<file path="config.mk">
export PLATFORM = ihp-sg13g2
export DESIGN_NAME = fp_align_stage
export DESIGN_NICKNAME = d
export VERILOG_FILES = /design/src/rtl/fp_align_stage_pkg.sv /design/src/rtl/fp_sticky_shifter.sv /design/src/rtl/fp_align_stage.sv
export SDC_FILE = /design/constraint.sdc
export NUM_CORES = 1
export LEC_CHECK = 0
export BUFFER_PORTS_ARGS = -buffer_cell sg13g2_buf_2
export CORE_ASPECT_RATIO = 0.5
export CORE_MARGIN = 25
export CORE_UTILIZATION = 45
export CTS_BUF_LIST = sg13g2_buf_4 sg13g2_buf_8
export CTS_CLUSTER_DIAMETER = 40
export DETAILED_ROUTE_END_ITERATION = 16
export PLACE_DENSITY_LB_ADDON = 0.2
export SLEW_MARGIN = 20
export SYNTH_ARGS = -nofsm -noshare
export SYNTH_HDL_FRONTEND = slang
export SYNTH_SLANG_ARGS = --single-unit
export TNS_END_PERCENT = 30
</file>
<file path="constraint.sdc">
create_clock -name clk -period 2.42 [get_ports clk]
set_clock_uncertainty 0.1 [all_clocks]
set_input_delay 0.363 -clock clk [delete_from_list [all_inputs] [get_ports clk]]
set_output_delay 0.363 -clock clk [all_outputs]
set_load 0.01 [all_outputs]
</file>
<file path="src/rtl/fp_align_stage_pkg.sv">
// fp_align_stage_pkg: shared float field widths, fp_t, align FSM states and eff_exp helper
package fp_align_stage_pkg;
  localparam int EXP_W = 8;
  localparam int FRAC_W = 23;
  localparam int MANT_W = 24;
  localparam int GRS_W = 3;
  localparam int SMANT_W = MANT_W + GRS_W;
  typedef struct packed {
    logic              sign;
    logic [EXP_W-1:0]  exp;
    logic [FRAC_W-1:0] frac;
  } fp_t;
  typedef enum logic [1:0] {IDLE, SHIFT, DONE} align_state_t;
  function automatic logic [EXP_W-1:0] eff_exp(fp_t x);
    return (x.exp == '0) ? EXP_W'(1) : x.exp;
  endfunction
endpackage

</file>
<file path="src/rtl/fp_sticky_shifter.sv">
// fp_sticky_shifter: combinational right shift of din by amt, ORing every shifted-out bit into dout[0]
module fp_sticky_shifter
  import fp_align_stage_pkg::*;
(
  input  logic [SMANT_W-1:0] din,
  input  logic [4:0]         amt,
  output logic [SMANT_W-1:0] dout
);
  logic [SMANT_W-1:0] lost_mask;
  assign lost_mask = (SMANT_W'(1) << amt) - SMANT_W'(1);
  assign dout = (din >> amt) | {{(SMANT_W-1){1'b0}}, |(din & lost_mask)};
endmodule

</file>
<file path="src/rtl/fp_align_stage.sv">
// fp_align_stage: aligns small significand to big exponent (G/R/S) iteratively; ports clk/rst_n, in_valid/in_ready/big_number/small_number, out_valid/out_ready/out_sign_*/out_exp/out_*_mant, out_special with FP_ALIGN_SPECIAL_EN
module fp_align_stage
  import fp_align_stage_pkg::*;
#(
  parameter int SHIFT_PER_CYCLE = 4
) (
  input  logic               clk,
  input  logic               rst_n,
  input  logic               in_valid,
  output logic               in_ready,
  input  fp_t                big_number,
  input  fp_t                small_number,
  output logic               out_valid,
  input  logic               out_ready,
  output logic               out_sign_big,
  output logic               out_sign_small,
  output logic [EXP_W-1:0]   out_exp,
  output logic [MANT_W-1:0]  out_big_mant,
  output logic [SMANT_W-1:0] out_small_mant
`ifdef FP_ALIGN_SPECIAL_EN
  ,
  output logic               out_special
`endif
);
  align_state_t state, state_nx;
  logic [EXP_W-1:0] eb, es, diff, remaining;
  logic hb, hs, special_in, load_done;
  logic [4:0] step;
  logic [SMANT_W-1:0] shifted;
  assign eb = eff_exp(big_number);
  assign es = eff_exp(small_number);
  assign diff = eb - es;
  assign hb = |big_number.exp;
  assign hs = |small_number.exp;
`ifdef FP_ALIGN_SPECIAL_EN
  assign special_in = (&big_number.exp) | (&small_number.exp);
`else
  assign special_in = 1'b0;
`endif
  assign load_done = special_in || diff == '0 || diff >= EXP_W'(SMANT_W);
  assign step = (remaining < EXP_W'(SHIFT_PER_CYCLE)) ? remaining[4:0] : 5'(SHIFT_PER_CYCLE);
  assign in_ready = state == IDLE;
  assign out_valid = state == DONE;
  fp_sticky_shifter u_shift (
    .din  (out_small_mant),
    .amt  (step),
    .dout (shifted)
  );
  always_comb begin
    state_nx = state;
    state_nx = (state == IDLE) ? (in_valid ? (load_done ? DONE : SHIFT) : IDLE)
             : (state == SHIFT) ? ((remaining == {3'b0, step}) ? DONE : SHIFT)
             : (out_ready ? IDLE : DONE);
  end
  always_ff @(posedge clk or negedge rst_n) begin
    if (!rst_n) state <= IDLE;
    else state <= state_nx;
  end
  always_ff @(posedge clk or negedge rst_n) begin
    if (!rst_n) begin
      out_sign_big   <= 1'b0;
      out_sign_small <= 1'b0;
      out_exp        <= '0;
      out_big_mant   <= '0;
      out_small_mant <= '0;
      remaining      <= '0;
    end else if (state == IDLE && in_valid) begin
      out_sign_big   <= big_number.sign;
      out_sign_small <= small_number.sign;
      out_exp        <= eb;
      out_big_mant   <= {hb, big_number.frac};
      remaining      <= diff;
      out_small_mant <= (!special_in && diff >= EXP_W'(SMANT_W))
                        ? {{(SMANT_W-1){1'b0}}, hs | (|small_number.frac)}
                        : {hs, small_number.frac, {GRS_W{1'b0}}};
    end else if (state == SHIFT) begin
      out_small_mant <= shifted;
      remaining      <= remaining - {3'b0, step};
    end
  end
`ifdef FP_ALIGN_SPECIAL_EN
  always_ff @(posedge clk or negedge rst_n) begin
    if (!rst_n) out_special <= 1'b0;
    else if (state == IDLE && in_valid) out_special <= special_in;
  end
`endif
endmodule

</file>
==> results of run 1 <==
## synth_stat cells, types with 5 or more instances
cell,number
nand2b_1,14
nor3_1,11
o21ai_1,66
nand4_1,5
nor2_1,18
mux2_1,69
nand3_1,17
and2_1,6
a21oi_1,36
a221oi_1,6
dfrbpq_1,71
buf_1,30
nor4_1,11
nand2_1,90
a22oi_1,6
inv_1,14
nor2b_1,27
xnor2_1,6
mux4_1,5
## layout make-up
cell class / instances / share of cell area [%]
Timing Repair Buffer: 185 / 16.1
Multi-Input combinational cell: 417 / 44.8
Clock buffer: 17 / 3.91
Clock inverter: 9 / 0.478
Inverter: 14 / 0.744
Sequential cell: 71 / 34.0
## worst reg2reg max path: stages, from the launching register on
cell and delay, ps:
dfrbpq_1 200, or4_1 230, nor4_1 140, buf_1 250, buf_1 260, mux2_1 220, mux2_1 120, a21oi_1 100
o21ai_1 80, nand2_1 70, o21ai_1 60
## power by group
| group | total (µW) | internal, µW | switching (µW) |
|---|---|---|---|
| Combinational | 1860 | 938 | 918 |
| Sequential | 2530 | 2260 | 268 |
| Clock | 863 | 522 | 341 |
## metrics by stage
stage          utilization, %  worst slack (ps)  cell area, µm²  total power [µW]
2_1_floorplan               -               518            8580              3680
3_3_place_gp             53.3              95.1            9790              4390
3_5_place_dp             53.3              44.9            9790              4420
4_1_cts                  55.8               293           10200              5310
5_1_grt                  55.8              73.7           10200              5580
6_report                 55.8               272           10200              5250
## sequential cells by signal (all words and copies together), names as in the netlist
register        flops
out_big_mant       24
out_exp             8
out_sign_big        1
out_sign_small      1
out_small_mant     27
remaining           8
state               2
## worst paths after layout
path	to	cells past startpoint	start	slack [ps]
max	out_small_mant[9]	11	big_number[27]	270
min	out_exp[0]	2	out_exp[0]	180
max reg2reg	out_small_mant[6]	10	remaining[4]	480
min reg2reg	out_exp[0]	2	out_exp[0]	180
max in group asynchronous	out_big_mant[4]	3	rst_n	1410
min in group asynchronous	out_exp[1]	1	rst_n	280
## logic make-up after synthesis
kind of cell	after synthesis	share of synthesized area, %
multiplexers	74	16.8
flip-flops	71	40.5
AO/OA/AOI/OAI	119	13.3
AND/OR/NAND/NOR	215	21.8
buffers and inverters	52	6.01
XOR/XNOR	9	1.52
## layer usage
layer   share of wire, %  wire length, µm  up-vias  global-route usage [%]
Metal2                54            11100     2037                    18.5
Metal1                 -                -     2297                       -
Metal3                44             8910       77                    11.9
Metal4               1.8              358        0                  0.0848
Metal5                 0                0        -                       0
==> results.ini, run 1 <==
[global_routing]
first_global_vias=4548
grt_max_degree=17
grt_usage_pct=7.42
grt_pass1_wl_mm=31.3
grt_antenna_before_repair=0
grt-ovfl-total=0

[critical_path]
cp-start-kind=input port
crit_type=input port to register
path_delay_family=simple AND/OR/NAND/NOR gates
crit_path_end_kind=register
critPathMaxFanout=8
worst-path-buf-inv=3
critPathArrivalTime_ps=2150
crit_chain=buf_2, nor4_2, a21oi_1, a221oi_1, buf_1, a21oi_1, nor4_1, nand3b_1, or3_1, buf_1, o21ai_1
slowest_stage=a221oi_1
required_ps=2420
critPathMaxStageDelay_ps=320

[floorplanning]
dieArea_mm2=0.0362
core_mm2=0.0184
start_util_pct=46.7
dieHeight_um=148
fp.dieW_um=245
num_rows=25
io_pins=131
nWellTaps=0

[clocking]
postCtsSetupRepairBufs=0
clk_root_buffer_cell=buf_8
cts-resized-gates=0
cts_buffers=17
tritoncts=done
clk_pin_slew_worst_paths_ps=30
cts_num_sinks=71
cts_max_level=4
clk_latency_ps=230
hold_buffers=0
clock_tree.buffer_depth=2

[synth]
synthFlopType=dfrbpq_1
ys_top_cells_by_area=dfrbpq_1 41%, mux2_1 15%, nand2_1 7.6%
ys_warn_count=1
yosysUniqueCellTypes=34
netlist_instances=540
syn_avg_cell_area_um2=15.9
synth_top_area_share_pct=40.5
seq_area_frac_synth_pct=40.5
syn_area_mm2=0.00858
synth_largest_area_cell=dfrbpq_1
syn_nets=608
synth-seq-cells=71

[status]
status=complete, but fails checks
failed_checks=fanout limit

[sta]
drv_slew=0
slew_headroom_pct=83.8
period_share_pct=88.8
min_period_ps=2150
fin_tns_setup_ps=0
rsz0062_at_grt=no
max_freq_ghz=0.466
hold_violations=0
drv_fanout=1
tightest_slew_ps=405
whs_ps=183
setup_viol=0

[routing]
first_iter_violations=280
firstDrtPassIters=4
postRouteAntennaNets=0
viasPerCell=6.19
routedWlPerCell_um=28.5
routed_wl_mm=20.3
via_count=4411
route.detailed.drc=0

[finish]
drive_above_1_share_pct=22.6
final_common_cell=buf_2
antenna_cells=0
stdcell_count=713
multi_input_area_mm2=0.00458
ff_latch_area_mm2=0.00348
nets=774
layout_common_cells=135 x buf_2, 90 x nand2_1, 71 x dfrbpq_1, 69 x mux2_1, 66 x o21ai_1
fillers=1051
syn_to_final_growth_pct=19.4

[pwr]
leakage_uw=0.563
power.density_mw_per_mm2=513
vdd_drop_max_mv=7.36

[placement]
dpl.hpwl_mm=16.5
globalplace.congestion=0.511
dpl.cell_count=687
port_buffers=130

[job]
max_cap_viol_count=0

[hold_path]
hold_path.class=register to register

Power figures use the tool's default switching activity.
==> run 2, diff against run 1 <==
--- a/config.mk
+++ b/config.mk
@@ -5,7 +5,7 @@
 export SDC_FILE = /design/constraint.sdc
 export NUM_CORES = 1
 export LEC_CHECK = 0
-export BUFFER_PORTS_ARGS = -buffer_cell sg13g2_buf_2
+export BUFFER_PORTS_ARGS = -buffer_cell sg13g2_buf_4
 export CORE_ASPECT_RATIO = 0.5
 export CORE_MARGIN = 25
 export CORE_UTILIZATION = 45
==> results.ini, run 2 (synthesized netlist as in run 1, its figures left out) <==
[routing]
first_iter_violations=252  ; was 280
viasPerCell=6.12  ; was 6.19
firstDrtPassIters=4  ; unchanged
postRouteAntennaNets=0  ; unchanged
routedWlPerCell_um=29.1  ; was 28.5 µm
routed_wl_mm=20.9  ; was 20.3 mm
route.detailed.drc=0  ; unchanged
via_count=4385  ; was 4,411

[clocking]
hold_buffers=0  ; unchanged
clk_root_buffer_cell=buf_8  ; unchanged
cts_max_level=4  ; unchanged
tritoncts=done  ; unchanged
cts_buffers=17  ; unchanged
clk_pin_slew_worst_paths_ps=30  ; about the same
cts_num_sinks=71  ; unchanged
cts-resized-gates=0  ; unchanged
postCtsSetupRepairBufs=0  ; unchanged
clock_tree.buffer_depth=2  ; unchanged
clk_latency_ps=230  ; about the same

[finish]
largest_reg_flops=27  ; unchanged
final_common_cell=buf_4  ; was buf_2
fin_util_pct=59.5  ; was 55.8%
largest-register=out_small_mant  ; unchanged
drive_above_1_share_pct=22.1  ; was 22.6%
antenna_cells=0  ; unchanged
syn_to_final_growth_pct=27.3  ; was 19.4%
largest_registers=out_small_mant: 27 flops, out_big_mant: 24 flops  ; unchanged
layout_common_cells=130 x buf_4, 90 x nand2_1, 71 x dfrbpq_1, 69 x mux2_1, 66 x o21ai_1  ; was 135 x buf_2, 90 x nand2_1, 71 x dfrbpq_1, 69 x mux2_1, 66 x o21ai_1
nets=777  ; was 774

[sta]
rsz0062_at_grt=no  ; unchanged
period_share_pct=86.1  ; was 88.8%
max_freq_ghz=0.480  ; was 0.466 GHz
fin_tns_setup_ps=0  ; unchanged
setup_viol=0  ; unchanged
tightest_slew_ps=417  ; was 405 ps
drv_fanout=1  ; unchanged
slew_headroom_pct=83.4  ; was 83.8%
whs_ps=190  ; was 183 ps
drv_slew=0  ; unchanged
min_period_ps=2080  ; was 2150 ps
hold_violations=0  ; unchanged

[placement]
globalplace.congestion=0.513  ; was 0.511
dpl.hpwl_mm=16.8  ; was 16.5 mm
port_buffers=130  ; unchanged

[global_routing]
grt_max_degree=17  ; unchanged
grt_usage_pct=7.63  ; was 7.42%
grt_pass1_wl_mm=32.2  ; was 31.3 mm
grt_antenna_before_repair=0  ; unchanged
first_global_vias=4665  ; was 4,548
grt-ovfl-total=0  ; unchanged

[floorplanning]
dieArea_mm2=0.0362  ; unchanged
nWellTaps=0  ; unchanged
fp.dieW_um=245  ; unchanged
start_util_pct=46.7  ; unchanged
num_rows=25  ; unchanged
io_pins=131  ; unchanged
dieHeight_um=148  ; unchanged
core_mm2=0.0184  ; unchanged

[critical_path]
crit_path_end_kind=register  ; unchanged
critPathArrivalTime_ps=2090  ; was 2150 ps
path_delay_family=simple AND/OR/NAND/NOR gates  ; unchanged
critPathMaxStageDelay_ps=270  ; was 320 ps
slowest_stage=a221oi_1  ; unchanged
critPathMaxFanout=8  ; unchanged
cp-start-kind=input port  ; unchanged
crit_chain=buf_4, nor4_2, a21oi_1, a221oi_1, buf_1, a21oi_1, nor4_1, nand3b_1, or3_1, buf_1, buf_8, o21ai_1  ; was buf_2, nor4_2, a21oi_1, a221oi_1, buf_1, a21oi_1, nor4_1, nand3b_1, or3_1, buf_1, o21ai_1
worst-path-buf-inv=4  ; was 3
crit_type=input port to register  ; unchanged
required_ps=2430  ; was 2420 ps

[job]
max_cap_viol_count=0  ; unchanged

[status]
failed_checks=fanout limit  ; unchanged
status=complete, but fails checks  ; unchanged

[pwr]
vdd_drop_max_mv=7.58  ; was 7.36 mV
leakage_uw=0.535  ; was 0.563 µW
power.density_mw_per_mm2=501  ; was 513 mW/mm²

[hold_path]
hold_path.class=register to register  ; unchanged

==> run 2: cell types whose count changed in the layout (fill, tap and decap cells not counted) <==
cell	delta
buf_1	+6
buf_4	+130
buf_2	-130
buf_8	-3
==> run 2: cell type report <==
| class | instances | area (µm²) |
|---|---|---|
| Clock inverter | 9 | 49.0 |
| Fill cell | 1019 | 7450 |
| Timing Repair Buffer | 188 | 2330 |
| Multi-Input combinational cell | 417 | 4580 |
| Clock buffer | 17 | 401 |
| Inverter | 14 | 76.2 |
| Sequential cell | 71 | 3480 |
==> run 2: through the flow <==
| stage | cell area, µm² | total power [µW] | setup slack, ps | std cells |
|---|---|---|---|---|
| 2_1_floorplan | 8580 | 3680 | 518 | 540 |
| 3_3_place_gp | 10500 | 4590 | 175 | 690 |
| 3_5_place_dp | 10500 | 4630 | 84.7 | 690 |
| 4_1_cts | 10900 | 5530 | 317 | 716 |
| 5_1_grt | 10900 | 5800 | 138 | 716 |
| 6_report | 10900 | 5470 | 338 | 716 |
==> run 2: routing by layer <==
metal   global-route usage, %  wire (µm)  up-vias
Metal5                      0          0        -
Metal4                  0.158        584        0
Metal3                   12.0       8990      100
Metal2                   19.3      11300     1978
Metal1                      -          -     2307
==> run 2: path summary, 6_finish.rpt <==
check / depth (start not counted) / start / end / slack [ps]
worst max register to register: 8 / remaining[1] / out_small_mant[0] / 570
worst min register to register: 2 / out_exp[0] / out_exp[0] / 190
worst min-delay path: 2 / out_exp[0] / out_exp[0] / 190
worst max-delay path: 12 / big_number[27] / out_small_mant[25] / 340
min in group asynchronous: 1 / rst_n / out_small_mant[26] / 270
max in group asynchronous: 3 / rst_n / out_big_mant[12] / 1370
==> run 2: report_power, final <==
| group | internal [µW] | total [µW] | switching (µW) |
|---|---|---|---|
| combinational | 1120 | 2040 | 914 |
| clock | 522 | 878 | 356 |
| sequential | 2260 | 2560 | 292 |
==> run 2: worst min-delay path: cells and delay by family, from the launching register on <==
kind | cells | cell delay, ps
AOI/OAI and AO/OA | 1 | 40
and+or+nand+nor | 1 | 40
DFF | 1 | 180
==> run 3, diff against run 2 <==
--- a/config.mk
+++ b/config.mk
@@ -8,7 +8,7 @@
 export BUFFER_PORTS_ARGS = -buffer_cell sg13g2_buf_4
 export CORE_ASPECT_RATIO = 0.5
 export CORE_MARGIN = 25
-export CORE_UTILIZATION = 45
+export CORE_UTILIZATION = 56
 export CTS_BUF_LIST = sg13g2_buf_4 sg13g2_buf_8
 export CTS_CLUSTER_DIAMETER = 40
 export DETAILED_ROUTE_END_ITERATION = 16
==> results.ini, run 3 (synthesized netlist as in run 1, its figures left out) <==
[status]
status=complete, but fails checks  ; unchanged
failed_checks=fanout limit  ; unchanged

[global_routing]
grt_usage_pct=8.63  ; was 7.63%
grt_antenna_before_repair=0  ; unchanged
grt_max_degree=17  ; unchanged
first_global_vias=4584  ; was 4,665
grt_pass1_wl_mm=31.4  ; was 32.2 mm
grt-ovfl-total=0  ; unchanged

[floorplanning]
nWellTaps=0  ; unchanged
io_pins=131  ; unchanged
dieArea_mm2=0.0309  ; was 0.0362 mm²
num_rows=22  ; was 25
dieHeight_um=138  ; was 148 µm
core_mm2=0.0145  ; was 0.0184 mm²
start_util_pct=59.2  ; was 46.7%
fp.dieW_um=225  ; was 245 µm

[sta]
whs_ps=186  ; was 190 ps
period_share_pct=87.4  ; was 86.1%
tightest_slew_ps=407  ; was 417 ps
drv_fanout=1  ; unchanged
hold_violations=0  ; unchanged
max_freq_ghz=0.473  ; was 0.480 GHz
min_period_ps=2120  ; was 2080 ps
slew_headroom_pct=83.8  ; was 83.4%
setup_viol=0  ; unchanged
fin_tns_setup_ps=0  ; unchanged
drv_slew=0  ; unchanged
worst_slack_ps=305  ; was 338 ps
rsz0062_at_grt=no  ; unchanged

[routing]
firstDrtPassIters=4  ; unchanged
route.detailed.drc=0  ; unchanged
top_layer=Metal4  ; unchanged
routedWlPerCell_um=27.8  ; was 29.1 µm
metal4_length_um=527  ; was 584 µm
routed_wl_mm=19.9  ; was 20.9 mm
first_iter_violations=306  ; was 252
metal2_length_mm=10.6  ; was 11.3 mm
postRouteAntennaNets=0  ; unchanged
viasPerCell=6.22  ; was 6.12
via_count=4453  ; was 4,385
dr_wl_metal3_mm=8.84  ; was 8.99 mm

[critical_path]
rr_endpoint=out_small_mant[18]  ; was out_small_mant[0]
crit_path_end_kind=register  ; unchanged
required_ps=2430  ; about the same
critPathMaxFanout=8  ; unchanged
reg2reg_slack_ps=550  ; was 570 ps
cp-start-kind=input port  ; unchanged
critPathArrivalTime_ps=2120  ; was 2090 ps
slowest_stage=a221oi_1  ; unchanged
crit_chain=buf_4, nor4_2, a21oi_1, a221oi_1, buf_1, a21oi_1, nor4_1, nand3b_1, or3_1, buf_4, o21ai_1  ; was buf_4, nor4_2, a21oi_1, a221oi_1, buf_1, a21oi_1, nor4_1, nand3b_1, or3_1, buf_1, buf_8, o21ai_1
r2r-start=remaining[5]  ; was remaining[1]
crit_type=input port to register  ; unchanged
worstRegToRegCells=8  ; unchanged
critPathMaxStageDelay_ps=280  ; was 270 ps

[hold_path]
min_to=out_exp[1]  ; was out_exp[0]
hold_path.class=register to register  ; unchanged
hold_depth=2  ; unchanged
min_from=out_exp[1]  ; was out_exp[0]

[pwr]
leakage_uw=0.308  ; was 0.535 µW
power.density_mw_per_mm2=499  ; was 501 mW/mm²
vdd_drop_max_mv=6.96  ; was 7.58 mV

[finish]
fin_util_pct=75.4  ; was 59.5%
fillers=642  ; was 1,019
layout_common_cells=132 x buf_4, 90 x nand2_1, 71 x dfrbpq_1, 69 x mux2_1, 66 x o21ai_1  ; was 130 x buf_4, 90 x nand2_1, 71 x dfrbpq_1, 69 x mux2_1, 66 x o21ai_1
largest_registers=out_small_mant: 27 flops, out_big_mant: 24 flops  ; unchanged
nets=777  ; unchanged
antenna_cells=0  ; unchanged
largest_reg_flops=27  ; unchanged
stdcell_count=716  ; unchanged
drive_above_1_share_pct=21.9  ; was 22.1%
multi_input_area_mm2=0.00458  ; unchanged
final_common_cell=buf_4  ; unchanged
syn_to_final_growth_pct=27.4  ; was 27.3%
ff_latch_area_mm2=0.00348  ; unchanged
largest-register=out_small_mant  ; unchanged

[clocking]
clk_root_buffer_cell=buf_8  ; unchanged
cts-resized-gates=0  ; unchanged
postCtsSetupRepairBufs=0  ; unchanged
tritoncts=done  ; unchanged
cts_buffers=17  ; unchanged
hold_buffers=0  ; unchanged
cts_num_sinks=71  ; unchanged
clk_latency_ps=230  ; about the same
clk_pin_slew_worst_paths_ps=30  ; about the same
cts_max_level=4  ; unchanged
clock_tree.buffer_depth=2  ; unchanged

[placement]
globalplace.congestion=0.572  ; was 0.513
pre_cts_ws_ps=77.2  ; was 84.7 ps
dpl.cell_count=690  ; unchanged
port_buffers=130  ; unchanged
dpl.hpwl_mm=16.2  ; was 16.8 mm

[job]
max_cap_viol_count=0  ; unchanged

run 3: changes by cell type in the layout (fill, tap and decap cells not counted):
| cell | before | now |
|---|---|---|
| buf_2 | 5 | 2 |
| buf_4 | 130 | 132 |
| buf_1 | 52 | 53 |
run 3: worst max path at each step:
stage | start | endpoint | slack, ps | cells past startpoint
final | big_number[27] | out_small_mant[9] | 300 | 11
after global routing | big_number[27] | out_small_mant[9] | 180 | 11
after CTS | big_number[27] | out_small_mant[9] | 320 | 11
after detailed placement | big_number[27] | out_small_mant[7] | 80 | 11
after global placement | big_number[27] | out_small_mant[12] | 140 | 11
after floorplan | big_number[27] | out_small_mant[25] | 520 | 12
run 3: per-layer routing:
layer | track usage [%] | vias up
Metal5 | 0 | -
Metal3 | 13.8 | 96
Metal1 | - | 2307
Metal2 | 21.5 | 2050
Metal4 | 0 | 0
run 3: worst max-delay path: cells and delay by family:
family	cells	cell delay (ps)
buf+inv	3	490
simple gates	4	710
compound gates	4	550
run 3: cell type report:
cell class,count,share of cell area (%)
repair buffers,188,21.4
clock buffers,17,3.67
flip-flops and latches,71,31.8
multi-input cells,417,41.9
inverters,14,0.697
clock inverters,9,0.448
run 3: where the power goes:
group	internal [µW]	switching, µW
Combinational	1120	927
Clock	521	329
Sequential	2260	295
run 3: metrics by stage:
stage | area, µm² | power, µW
finish | 10900 | 5460
global route | 10900 | 5760
CTS | 10900 | 5490
detailed placement | 10500 | 4620
global placement | 10500 | 4570
floorplan | 8580 | 3680
